## src/rtl/fifo_sdpram_fwft_pkg.sv

```systemverilog
// Shared CSR types, FIFO CSR addresses and the status register layout for fifo_sdpram_fwft.
// Status word: [15:0] level, [16] empty, [17] full, [18] overflow (W1C), [31] flush (write-only).
package fifo_sdpram_fwft_pkg;

  typedef logic [11:0] CsrAddrT;
  typedef logic [31:0] word;

  localparam CsrAddrT FifoPushCsrAddr   = 12'h8C0;
  localparam CsrAddrT FifoStatusCsrAddr = 12'h8C1;

  localparam int FifoStatLevelLsb = 0;
  localparam int FifoStatEmptyBit = 16;
  localparam int FifoStatFullBit  = 17;
  localparam int FifoStatOvfBit   = 18;
  localparam int FifoStatFlushBit = 31;

  typedef struct packed {
    logic        flush;
    logic [11:0] rsvd;
    logic        overflow;
    logic        full;
    logic        empty;
    logic [15:0] level;
  } fifo_status_t;

endpackage

```

## src/rtl/sdpram_block.sv

```systemverilog
// Simple dual-port RAM: one write port, one read port with a registered (1-cycle) read.
// A same-address read and write in one cycle returns the old contents.
module sdpram_block #(
  parameter  int WIDTH = 8,
  parameter  int DEPTH = 16,
  localparam int AW    = $clog2(DEPTH)
) (
  input  logic             clk_i,
  input  logic             we_i,
  input  logic [AW-1:0]    waddr_i,
  input  logic [WIDTH-1:0] wdata_i,
  input  logic             re_i,
  input  logic [AW-1:0]    raddr_i,
  output logic [WIDTH-1:0] rdata_o
);

  logic [WIDTH-1:0] mem_q [DEPTH];
  logic [WIDTH-1:0] rdata_q;

  always_ff @(posedge clk_i) begin
    if (we_i) mem_q[waddr_i] <= wdata_i;
    if (re_i) rdata_q <= mem_q[raddr_i];
  end

  assign rdata_o = rdata_q;

endmodule

```

## src/rtl/fifo_sdpram_fwft.sv

```systemverilog
// CSR-fed FIFO: sdpram store plus a 2-entry first-word-fall-through output buffer.
// Optional `FIFO_BYPASS_EN lets pushes skip the sdpram when nothing is queued ahead in it.
module fifo_sdpram_fwft
  import fifo_sdpram_fwft_pkg::*;
#(
  parameter  int      WIDTH     = 8,
  parameter  int      DEPTH     = 16,
  parameter  CsrAddrT PUSH_ADDR = FifoPushCsrAddr,
  parameter  CsrAddrT STAT_ADDR = FifoStatusCsrAddr,
  localparam int      LVL_W     = $clog2(DEPTH + 3)
) (
  input  logic             clk_i,
  input  logic             reset_i,
  input  logic             csr_enable,
  input  CsrAddrT          csr_addr,
  input  word              rs1_data,
  output word              csr_data_out,
  input  logic             ready_i,
  output logic             valid_o,
  output logic [WIDTH-1:0] data_o,
  output logic [LVL_W-1:0] level_o,
  output logic             empty_o,
  output logic             full_o,
  output logic             overflow_o
);

  // Handshake: a word leaves at the rising edge where valid_o && ready_i; ready_i alone does nothing.
  localparam int AW    = $clog2(DEPTH);
  localparam int PTR_W = AW + 1;
  localparam int CAP   = DEPTH + 2;

  logic [PTR_W-1:0] wr_ptr_q, wr_ptr_d, rd_ptr_q, rd_ptr_d;
  logic [1:0]       out_cnt_q, out_cnt_d, cnt_tmp;
  logic             in_flight_q, in_flight_d;
  logic             ovf_q, ovf_d;
  logic [WIDTH-1:0] out_buf_q [2];
  logic [WIDTH-1:0] out_buf_d [2];
  logic [WIDTH-1:0] mem_rdata;
  logic [PTR_W-1:0] mem_count;
  logic [LVL_W-1:0] level;
  logic             push_req, push_ok, stat_wr, flush, ovf_clr, pop;
  logic             mem_empty, rd_issue, bypass, mem_we, full;
  logic             unused_rs1;
  fifo_status_t     status;

  assign push_req = csr_enable && (csr_addr == PUSH_ADDR);
  assign stat_wr  = csr_enable && (csr_addr == STAT_ADDR);
  assign flush    = stat_wr && rs1_data[FifoStatFlushBit];
  assign ovf_clr  = stat_wr && rs1_data[FifoStatOvfBit];
  assign pop      = valid_o && ready_i;

  assign mem_count = wr_ptr_q - rd_ptr_q;
  assign mem_empty = (wr_ptr_q == rd_ptr_q);
  assign level     = LVL_W'(mem_count) + LVL_W'(in_flight_q) + LVL_W'(out_cnt_q);
  assign full      = (level == LVL_W'(CAP));
  // Fullness is judged before any same-cycle pop, so a push against a full FIFO is always lost.
  assign push_ok   = push_req && !full;

  // Keep at most two words between the out buffer and the read in flight.
  assign rd_issue = !mem_empty &&
                    (({1'b0, out_cnt_q} + {2'b0, in_flight_q}) < (3'd2 + {2'b0, pop}));

`ifdef FIFO_BYPASS_EN
  assign bypass = push_ok && mem_empty && !in_flight_q && (out_cnt_q != 2'd2);
`else
  assign bypass = 1'b0;
`endif
  assign mem_we = push_ok && !bypass;

  sdpram_block #(
    .WIDTH (WIDTH),
    .DEPTH (DEPTH)
  ) u_store (
    .clk_i   (clk_i),
    .we_i    (mem_we),
    .waddr_i (wr_ptr_q[AW-1:0]),
    .wdata_i (rs1_data[WIDTH-1:0]),
    .re_i    (rd_issue),
    .raddr_i (rd_ptr_q[AW-1:0]),
    .rdata_o (mem_rdata)
  );

  always_comb begin
    wr_ptr_d    = wr_ptr_q + PTR_W'(mem_we);
    rd_ptr_d    = rd_ptr_q + PTR_W'(rd_issue);
    in_flight_d = rd_issue;
    out_buf_d   = out_buf_q;
    cnt_tmp     = out_cnt_q;
    ovf_d       = ovf_q;
    if (pop) begin
      out_buf_d[0] = out_buf_q[1];
      cnt_tmp      = cnt_tmp - 2'd1;
    end
    // The prefetch rule guarantees at most one slot is occupied here, so cnt_tmp[0] is the free slot.
    if (in_flight_q) begin
      out_buf_d[cnt_tmp[0]] = mem_rdata;
      cnt_tmp               = cnt_tmp + 2'd1;
    end
    if (bypass) begin
      out_buf_d[cnt_tmp[0]] = rs1_data[WIDTH-1:0];
      cnt_tmp               = cnt_tmp + 2'd1;
    end
    out_cnt_d = cnt_tmp;
    if (push_req && full) ovf_d = 1'b1;
    else if (ovf_clr)     ovf_d = 1'b0;
    if (flush) begin
      wr_ptr_d     = '0;
      rd_ptr_d     = '0;
      in_flight_d  = 1'b0;
      out_cnt_d    = '0;
      out_buf_d[0] = '0;
      out_buf_d[1] = '0;
    end
  end

  always_ff @(posedge clk_i) begin
    if (reset_i) begin
      wr_ptr_q     <= '0;
      rd_ptr_q     <= '0;
      in_flight_q  <= 1'b0;
      out_cnt_q    <= '0;
      out_buf_q[0] <= '0;
      out_buf_q[1] <= '0;
      ovf_q        <= 1'b0;
    end else begin
      wr_ptr_q     <= wr_ptr_d;
      rd_ptr_q     <= rd_ptr_d;
      in_flight_q  <= in_flight_d;
      out_cnt_q    <= out_cnt_d;
      out_buf_q[0] <= out_buf_d[0];
      out_buf_q[1] <= out_buf_d[1];
      ovf_q        <= ovf_d;
    end
  end

  always_comb begin
    status          = '0;
    status.level    = 16'(level);
    status.empty    = (level == '0);
    status.full     = full;
    status.overflow = ovf_q;
  end

  assign csr_data_out = (csr_addr == STAT_ADDR) ? word'(status) : '0;
  assign valid_o      = (out_cnt_q != 2'd0);
  assign data_o       = out_buf_q[0];
  assign level_o      = level;
  assign empty_o      = (level == '0);
  assign full_o       = full;
  assign overflow_o   = ovf_q;
  assign unused_rs1   = ^rs1_data;

endmodule

```

## config.mk

```make
export PLATFORM = ihp-sg13g2
export DESIGN_NAME = fifo_sdpram_fwft
export DESIGN_NICKNAME = d
export VERILOG_FILES = /design/src/rtl/fifo_sdpram_fwft_pkg.sv /design/src/rtl/sdpram_block.sv /design/src/rtl/fifo_sdpram_fwft.sv
export SDC_FILE = /design/constraint.sdc
export NUM_CORES = 1
export LEC_CHECK = 0
export BUFFER_PORTS_ARGS = -buffer_cell sg13g2_buf_2
export CORE_MARGIN = 20
export CORE_UTILIZATION = 55
export CTS_BUF_LIST = sg13g2_buf_8 sg13g2_buf_16
export CTS_CLUSTER_DIAMETER = 120
export CTS_CLUSTER_SIZE = 4
export DETAILED_ROUTE_END_ITERATION = 8
export PLACE_DENSITY = 0.77
export SLEW_MARGIN = 20
export SYNTH_ARGS = -nofsm -noshare
export SYNTH_HDL_FRONTEND = slang
export SYNTH_SLANG_ARGS = --single-unit
```

## constraint.sdc

```tcl
create_clock -name clk_i -period 2.7 [get_ports clk_i]
set_input_delay 0.135 -clock clk_i [delete_from_list [all_inputs] [get_ports clk_i]]
set_output_delay 0.135 -clock clk_i [all_outputs]
set_load 0.02 [all_outputs]
```

# Word-level counts from Yosys, hierarchy flattened

Memory sizes are Yosys's and may differ from the RTL's. A register that Yosys moved wholly into a read port is not among the register bits.
Cells that the tools add are included.

Add/sub/neg operators: 9
$lt $le $gt $ge: 3
Equal/unequal tests: 4
Multiplexer cells: 12
Bitwise logic cells: 1
Reduce and logical (&&, ||, !) cells: 15

Operator list:

| operator               | count |
|---|---|
| $eq A12 B12 Y1 const B | 2 |
| $mux W19               | 1 |
| $bwmux W16             | 1 |
| $mux W16               | 1 |
| $mux W8                | 2 |
| $add A5 B1 Y5          | 3 |
| $logic_and A1 B1 Y1    | 9 |
| $demux W8 S1           | 1 |
| $add A5 B2 Y5          | 1 |
| $eq A5 B5 Y1           | 1 |
| $eq A5 B5 Y1 const B   | 1 |
| $logic_not A5 Y1       | 1 |
| $sub A5 B5 Y5          | 1 |
| $mux W1                | 4 |
| $mux W2                | 2 |
| $reduce_bool A2 Y1     | 2 |
| $add A2 B1 Y3          | 1 |
| $add A2 B1 Y3 const A  | 1 |
| $lt A3 B3 Y1           | 1 |
| $add A2 B1 Y2 const B  | 1 |
| $ge A2 B2 Y1 const B   | 1 |
| $logic_not A1 Y1       | 2 |
| $lt A2 B1 Y1 const B   | 1 |
| $not A1 Y2             | 1 |
| 2 further kinds        | 2 |

Register bits after elaboration: 30
Memory bits (writable): 128
Input port bits: 48
Output and inout bits: 49
Word-level logic and storage cells: 52
Memories kept: 1

Memory list:

| name          | depth | width | rd ports | clocked after Yosys merged registers in | write ports | RTL line           | source |
|---|---|---|---|---|---|---|---|
| u_store.mem_q | 16    | 8     | 1        | 1                                       | 1           | sdpram_block.sv:17 | `logic [WIDTH-1:0] mem_q [DEPTH];` |

# Logic depth before layout (Yosys ltp)

Gate-level depths: netlist (run 1).

Depth in word-level cells: 10
Mapped depth: 14
Gate-level depth less buffers: 9

# Hierarchy

From an unflattened synthesis (run 1), not the netlist that was laid out.

Cell total of the unflattened synthesis: 714
Area, all modules: 15,574.7 um^2

Modules (own cells, without submodules):

| module           | times used | cells an instance | area an instance (um^2) | seq. area each (um^2) |
|---|---|---|---|---|
| sdpram_block     | 1          | 441               | 11,780.9                | 6,662.5 |
| fifo_sdpram_fwft | 1          | 273               | 3,793.8                 | 1,469.7 |

# Least setup slack after synthesis (run 1)

No wires, ideal clock.

Kind: flip-flop to flip-flop
Start: register rd_ptr_q[1]
End: memory u_store.mem_q[15][0]
Setup time: 122 ps
Arrival: 1,823 ps
Required time: 2,578 ps
Slack: 755 ps
Stages on the path, launching flop included: 14
Path buffers: 4
Period minus slack after synthesis: 1,945 ps
Path through: dfrbpq_1 buf_8 xnor2_1 xnor2_1 o21ai_1 and4_1 buf_4 or4_1 nor3_2 o21ai_1 buf_4 and4_1 buf_8 mux2_1

Longest elaborated chain between the ends: 8

Ends and longest elaborated chain:

| element                       | RTL line                | source |
|---|---|---|
| start, declared               | fifo_sdpram_fwft.sv:32  | `logic [PTR_W-1:0] wr_ptr_q, wr_ptr_d, rd_ptr_q, rd_ptr_d;` |
| start signal, assigned        | fifo_sdpram_fwft.sv:127 | `rd_ptr_q <= rd_ptr_d;` |
| $sub A5 B5 Y5                 | fifo_sdpram_fwft.sv:52  | `assign mem_count = wr_ptr_q - rd_ptr_q;` |
| $add A5 B1 Y5                 | fifo_sdpram_fwft.sv:54  | `assign level = LVL_W'(mem_count) + LVL_W'(in_flight_q) + LVL_W'(out_cnt_q);` |
| $add A5 B2 Y5                 | fifo_sdpram_fwft.sv:54  |  |
| $eq A5 B5 Y1                  | fifo_sdpram_fwft.sv:55  | `assign full = (level == LVL_W'(CAP));` |
| $logic_not A1 Y1              | fifo_sdpram_fwft.sv:57  | `assign push_ok = push_req && !full;` |
| $logic_and A1 B1 Y1           | fifo_sdpram_fwft.sv:57  |  |
| $mux W1                       | sdpram_block.sv:21      | `if (we_i) mem_q[waddr_i] <= wdata_i;` |
| $mux W1 (not written as such) | sdpram_block.sv:21      |  |
| end, declared                 | sdpram_block.sv:17      |  |

No other way between the ends.

# Final worst setup path (run 1)

Start: register wr_ptr_q[1]
End: memory u_store.mem_q[7][6]

Longest elaborated chain between the ends: 8

Ends and longest elaborated chain:

| element                       | RTL line                | source |
|---|---|---|
| start, declared               | fifo_sdpram_fwft.sv:32  |  |
| start signal, assigned        | fifo_sdpram_fwft.sv:126 | `wr_ptr_q <= wr_ptr_d;` |
| $sub A5 B5 Y5                 | fifo_sdpram_fwft.sv:52  |  |
| $add A5 B1 Y5                 | fifo_sdpram_fwft.sv:54  |  |
| $add A5 B2 Y5                 | fifo_sdpram_fwft.sv:54  |  |
| $eq A5 B5 Y1                  | fifo_sdpram_fwft.sv:55  |  |
| $logic_not A1 Y1              | fifo_sdpram_fwft.sv:57  |  |
| $logic_and A1 B1 Y1           | fifo_sdpram_fwft.sv:57  |  |
| $mux W1                       | sdpram_block.sv:21      |  |
| $mux W1 (not written as such) | sdpram_block.sv:21      |  |

Parallel ways exist; a longest one is shown, timed or not.

==> impl_metrics.csv, run 1 <==
group,metric,value,unit
power_and_ir_drop,internal_power,5.41,mW
logic_synthesis,netlist_instances,719,
power_and_ir_drop,p_leak,703,nW
routing,drtAntennaViolNets,0,
floorplan,die_w,209,µm
status,violations,"fanout limit",
logic_synthesis,ys_types,34,
global_routing,antenna_found_initial,0,
clock_network,clockBufferDepth,3,
floorplan,fp.dieArea,43700,µm²
min_path,hp-class,"primary input to flip-flop",
min_path,hold_start,"rs1_data[18]",
finish,design_area,18800,µm²
timing,finalSetupViolations,0,
placed_design,dpl.hpwl,19300,µm
routing,via_per_inst,5.75,
critical_path,crit_path_end_kind,"flip-flop",
critical_path,worstReg2RegEnd,"u_store.mem_q[7][6]",
floorplan,ios,97,
min_path,holdPathStages,5,
clock_network,clkSinkCount,166,
clock_network,clk_latency,0.37,ns
power_and_ir_drop,switching_power,1.13,mW
critical_path,crit_type,"flip-flop to flip-flop",
floorplan,initial_core_util,56.1,%
power_and_ir_drop,ir_worst_vdd,6460,µV
critical_path,cp.arrival,2.69,ns
finish,drive_gt1_share,11.1,%
logic_synthesis,synth_area,15700,µm²
placed_design,place_area,17100,µm²
finish,fill_cells,1250,
routing,drt_wl_total,26100,µm
routing,routedWlPerCell,26.6,µm
timing,maxSlewHeadroom,80.7,%
timing,clock_skew,0.00723,ns
global_routing,grt_pass1_vias,6025,
global_routing,grt_first_pass_wirelength,40900,µm
routing,num_vias,5639,
power_and_ir_drop,p_total,6.55,mW
power_and_ir_drop,netSwitchingFraction,17.3,%
finish,instances_no_fill,981,
run,maxCapViolCount,0,
floorplan,rows,44,
timing,slew_violations,0,
finish,insertedDiodeCount,0,
logic_synthesis,ys_ff_latch,166,
finish,syn_to_final_growth,19.5,%
floorplan,nWellTaps,0,
clock_network,cts_root_buffer,"buf_8",
logic_synthesis,synth.avg_cell_area,21.9,µm²
timing,hold_viol,0,
clock_network,tritoncts,"built",
critical_path,r2r_start,"wr_ptr_q[1]",
placed_design,gp_congestion,0.560,
finish,final_cell_mix,"166 x dfrbpq_1, 166 x tiehi, 148 x mux2_1, 54 x buf_1, 52 x buf_2",
timing,fmax,411,MHz
clock_network,cts_buffers,49,
clock_network,htreeDepth,5,
routing,dr.pass1.iters,4,
global_routing,track_usage,8.03,%
logic_synthesis,yosysSeqAreaShare,51.7,%
placed_design,placedCellCount,916,
status,status,"complete, but fails checks",
critical_path,reg2regPathDepth,11,
global_routing,grt-ovfl-total,0,
critical_path,crit_fanout,8,
power_and_ir_drop,combPwrFrac,9.0,%
power_and_ir_drop,pwr-share-clk,39.3,%
finish,nNetsFinal,1025,
timing,rsz0062_at_grt,"no",
routing,drt_iter0_markers,253,
critical_path,worst-endpoint-required,2.95,ns
timing,worst_slack,0.264,ns
logic_synthesis,yosys_warnings,1,
timing,finalSetupTns,0,ns
timing,finalCritPeriodShare,90.2,%
timing,worst_pin_slew,0.483,ns
critical_path,regToRegSetupSlack,0.26,ns
global_routing,grt_max_degree,17,
timing,min_period,2.44,ns
power_and_ir_drop,p_seq_share,51.7,%
floorplan,core,28000,µm²
critical_path,cp-start-kind,"flip-flop",
placed_design,place.port_buffers,50,
floorplan,die_h,209,µm
placed_design,dp_slack,0.207,ns
min_path,hold_end,"overflow_o",
timing,fanout_violations,1,
power_and_ir_drop,power_density,348,nW/µm²
routing,drc,0,
clock_network,path_clk_slew,0.03,ns
## logic make-up (layout without fill, tap and decap cells)
family	Yosys count	in the layout	share of synthesized area [%]
AO/OA/AOI/OAI	45	45	2.91
XOR/XNOR	18	18	1.66
buffers and inverters	110	184	6.08
flip-flops	166	166	51.7
multiplexers	188	188	26.8
other	2	190	0.0923
AND/OR/NAND/NOR	190	190	10.8
## metal layers
layer,part of all wire [%],routed length (µm),track usage [%],up-vias
Metal1,-,-,-,3021
Metal5,0.088,23,0,-
Metal4,1.4,361,0,4
Metal2,55,14300,20.2,2546
Metal3,44,11500,12.7,68
## worst max-delay path: stages, from the launching register on
cell      delay (ns)
dfrbpq_1        0.27
xnor2_1         0.19
xnor2_1         0.20
o21ai_1         0.21
and4_1          0.26
or4_1           0.15
nor3_2          0.05
o21ai_1         0.10
buf_2           0.12
buf_1           0.12
and4_1          0.40
mux2_1          0.23
## registers in the layout, indices dropped and copies added (netlist names)
register         cells
wr_ptr_q             5
data_o               8
out_cnt_q            2
overflow_o           1
u_store.rdata_o      8
out_buf_q            8
rd_ptr_q             5
in_flight_q          1
u_store.mem_q      128
## repair_timing
| action | CTS | global route |
|---|---|---|
| gates resized for setup | 0 | 2 |
| endpoints found under the hold margin | 22 | 0 |
| hold buffers | 9 | 0 |
| setup buffers | 0 | 1 |
| endpoints found under the setup margin | 0 | 25 |
## layout make-up
cell class                      count  area [µm²]  share of cell area [%]
Sequential cell                   166        8130                    43.3
Multi-Input combinational cell    441        6620                    35.3
Clock buffer                       49        1500                    8.01
Tie cell                          190        1380                    7.34
Timing Repair Buffer              117        1050                    5.58
Inverter                           12        65.3                   0.348
Clock inverter                      6        32.7                   0.174
## worst max-delay path by stage
stage | from | endpoint | depth (start not counted)
CTS | wr_ptr_q[1] | u_store.mem_q[3][3] | 10
detailed placement | wr_ptr_q[1] | u_store.mem_q[5][5] | 10
finish | wr_ptr_q[1] | u_store.mem_q[7][6] | 11
global placement | wr_ptr_q[1] | u_store.mem_q[5][7] | 10
floorplan | rd_ptr_q[1] | u_store.mem_q[15][0] | 13
global route | wr_ptr_q[1] | csr_data_out[17] | 11
## through the flow
stage	util, %	hold WS [ns]
after floorplan	-	0.188
after global routing	67.0	0.0614
after CTS	67.0	0.0304
final	67.0	0.0426
after detailed placement	61.0	0.267
after global placement	61.0	0.262
## synthesized netlist by cell type
cell | number | area, µm²
dfrbpq_1 | 166 | 8130
mux2_1 | 148 | 2690
buf_1 | 76 | 552
nor2_1 | 51 | 370
nand2_1 | 43 | 312
mux4_1 | 40 | 1520
a21oi_1 | 21 | 191
nor3_1 | 21 | 191
buf_4 | 15 | 218
and3_1 | 14 | 178
o21ai_1 | 13 | 118
xnor2_1 | 13 | 189
inv_1 | 12 | 65.3
and2_1 | 9 | 81.6
nand2b_1 | 9 | 81.6
nor4_1 | 9 | 98.0
nand3_1 | 8 | 72.6
nor2b_1 | 7 | 63.5
and4_1 | 6 | 87.1
xor2_1 | 5 | 72.6
a21o_1 | 4 | 50.8
a221oi_1 | 4 | 58.1
buf_8 | 4 | 94.3
nand4_1 | 4 | 43.5
or2_1 | 4 | 36.3
buf_2 | 3 | 27.2
a21oi_2 | 2 | 29.0
or4_1 | 2 | 29.0
a22oi_1 | 1 | 10.8
nand3b_1 | 1 | 12.7
nor3_2 | 1 | 16.3
nor4_2 | 1 | 21.8
tiehi | 1 | 7.26
tielo | 1 | 7.26
## power by group through the flow
stage,clock network [mW],logic [mW],registers (mW)
6_report,2.57,0.589,3.38
4_1_cts,2.59,0.587,3.38
2_1_floorplan,0,0.461,3.40
3_3_place_gp,0,0.573,3.41
5_1_grt,2.71,0.637,3.38
3_5_place_dp,0,0.577,3.41
(Power assumes the default switching activity.)
==> run 2: changes to the inputs <==
Settings changed: CTS_BUF_LIST sg13g2_buf_8 sg13g2_buf_16 to sg13g2_buf_8.
==> run 2 against run 1 <==
  * Global-route usage is 0.057 points lower
  * Largest power group unchanged
  * Utilization shrank 1.7 points
  * Critical path type unchanged
  * The flow still finishes with violations (fanout limit)
  * Via count is 0.53% lower
==> impl_metrics.csv, run 2 (synthesis results as in run 1) <==
group,metric,value,unit
status,status,"complete, but fails checks",
status,violations,"fanout limit",
routing,drtAntennaViolNets,0,
timing,slew_violations,0,
floorplan,nWellTaps,0,
power_and_ir_drop,power_density,330,nW/µm²
clock_network,cts_root_buffer,"buf_8",
timing,maxSlewHeadroom,81.4,%
routing,wl_metal4,215,µm
finish,insertedDiodeCount,0,
floorplan,initial_core_util,56.1,%
finish,final_cell_mix,"166 x dfrbpq_1, 166 x tiehi, 148 x mux2_1, 54 x buf_1",
clock_network,tritoncts,"built",
finish,syn_to_final_growth,16.4,%
critical_path,crit_type,"flip-flop to flip-flop",
routing,drt_iter0_markers,261,
global_routing,track_usage,7.97,%
routing,routed-wl-metal3,11400,µm
placed_design,dpl.hpwl,19300,µm
critical_path,cpMaxStageDelayCell,"and4_1",
run,maxCapViolCount,0,
timing,fmax,398,MHz
floorplan,ios,97,
timing,clock_skew,0.00894,ns
timing,timing.hold.ws,0.0341,ns
power_and_ir_drop,p_leak,719,nW
routing,num_vias,5609,
finish,nNetsFinal,1016,
critical_path,cp.arrival,2.69,ns
clock_network,cts_buffers,49,
timing,min_period,2.51,ns
floorplan,die_w,209,µm
placed_design,place.port_buffers,50,
clock_network,htreeDepth,5,
finish,drive_gt1_share,11.3,%
routing,drc,0,
timing,fanout_violations,1,
global_routing,grt_first_pass_wirelength,40700,µm
routing,routedWlPerCell,26.8,µm
timing,rsz0062_at_grt,"no",
global_routing,antenna_found_initial,0,
critical_path,crit_path_end_kind,"flip-flop",
finish,largest_reg_flops,128,
global_routing,grt_pass1_vias,6003,
timing,finalCritPeriodShare,93.1,%
critical_path,slowest_delay,0.41,ns
floorplan,die_h,209,µm
routing,drt_wl_total,26000,µm
clock_network,clkSinkCount,166,
critical_path,cp-start-kind,"flip-flop",
timing,finalSetupViolations,0,
placed_design,gp_congestion,0.560,
critical_path,worst-endpoint-required,2.88,ns
clock_network,clk_latency,0.31,ns
clock_network,clockBufferDepth,3,
floorplan,fp.dieArea,43700,µm²
finish,top_register,"u_store.mem_q",
floorplan,rows,44,
routing,via_per_inst,5.77,
global_routing,grt-ovfl-total,0,
timing,worst_pin_slew,0.466,ns
min_path,hp-class,"primary input to flip-flop",
timing,finalSetupTns,0,ns
floorplan,core,28000,µm²
critical_path,cp_cell_sequence,"xnor2_1 > xnor2_1 > o21ai_1 > and4_1 > or4_1 > nor3_2 > o21ai_1 > buf_1 > and4_1 > mux2_1",
global_routing,grt_max_degree,17,
routing,dr.pass1.iters,5,
clock_network,post-cts-setup-buffers,0,
clock_network,path_clk_slew,0.03,ns
power_and_ir_drop,ir_worst_vdd,2460,µV
critical_path,crit_fanout,8,
timing,hold_viol,0,
power_and_ir_drop,p_total,6.04,mW
routing,metal2_length,14300,µm
run 2: metrics by stage:
| step | cells | setup WS [ns] | util, % | instance area [µm²] |
|---|---|---|---|---|
| 3_5_place_dp | 916 | 0.207 | 61.0 | 17100 |
| 3_3_place_gp | 916 | 0.219 | 61.0 | 17100 |
| 6_report | 972 | 0.187 | 65.3 | 18300 |
| 2_1_floorplan | 907 | 0.755 | - | 17100 |
| 4_1_cts | 972 | 0.190 | 65.3 | 18300 |
| 5_1_grt | 972 | 0.00394 | 65.3 | 18300 |
run 2: worst paths after layout:
| kind | start | cells past startpoint | slack (ns) | endpoint |
|---|---|---|---|---|
| hold reg to reg | out_buf_q[2] | 2 | 0.30 | out_buf_q[2] |
| setup reg to reg | wr_ptr_q[1] | 10 | 0.19 | u_store.mem_q[7][6] |
| hold / removal | rs1_data[5] | 2 | 0.03 | u_store.mem_q[1][5] |
| setup / recovery | wr_ptr_q[1] | 10 | 0.19 | u_store.mem_q[7][6] |
run 2: repair_timing:
item                                    CTS  global route
endpoints found under the hold margin     1             0
endpoints found under the setup margin    0            23
gates resized for setup                   0             4
hold buffers                              1             0
run 2: layer usage:
layer   vias to the layer above  part of all wire, %  global-route usage, %
Metal5                        -                0.088                      0
Metal3                       57                   44                   12.7
Metal2                     2545                   55                   20.0
Metal1                     3003                    -                      -
Metal4                        4                 0.83                      0
run 2: worst max-delay path: cells and delay by family, from the launching register on:
family / cells / cell delay, ns
simple gates: 4 / 0.87
compound gates: 2 / 0.45
xor+xnor: 2 / 0.39
flops: 1 / 0.27
mux: 1 / 0.23
buf+inv: 1 / 0.17
run 2: final cells by class:
type	instances	area, µm²
flip-flops and latches	166	8130
fillers	1287	9720
repair buffers	108	909
inverters	12	65.3
tie cells	190	1380
multi-input cells	441	6630
clock buffers	49	1160
clock inverters	6	32.7
run 2: power by group:
group	total [mW]	internal, mW	switching [mW]
Sequential	3.38	3.37	0.0114
Combinational	0.582	0.273	0.309
Clock	2.07	1.33	0.736
Total	6.04	4.98	1.06
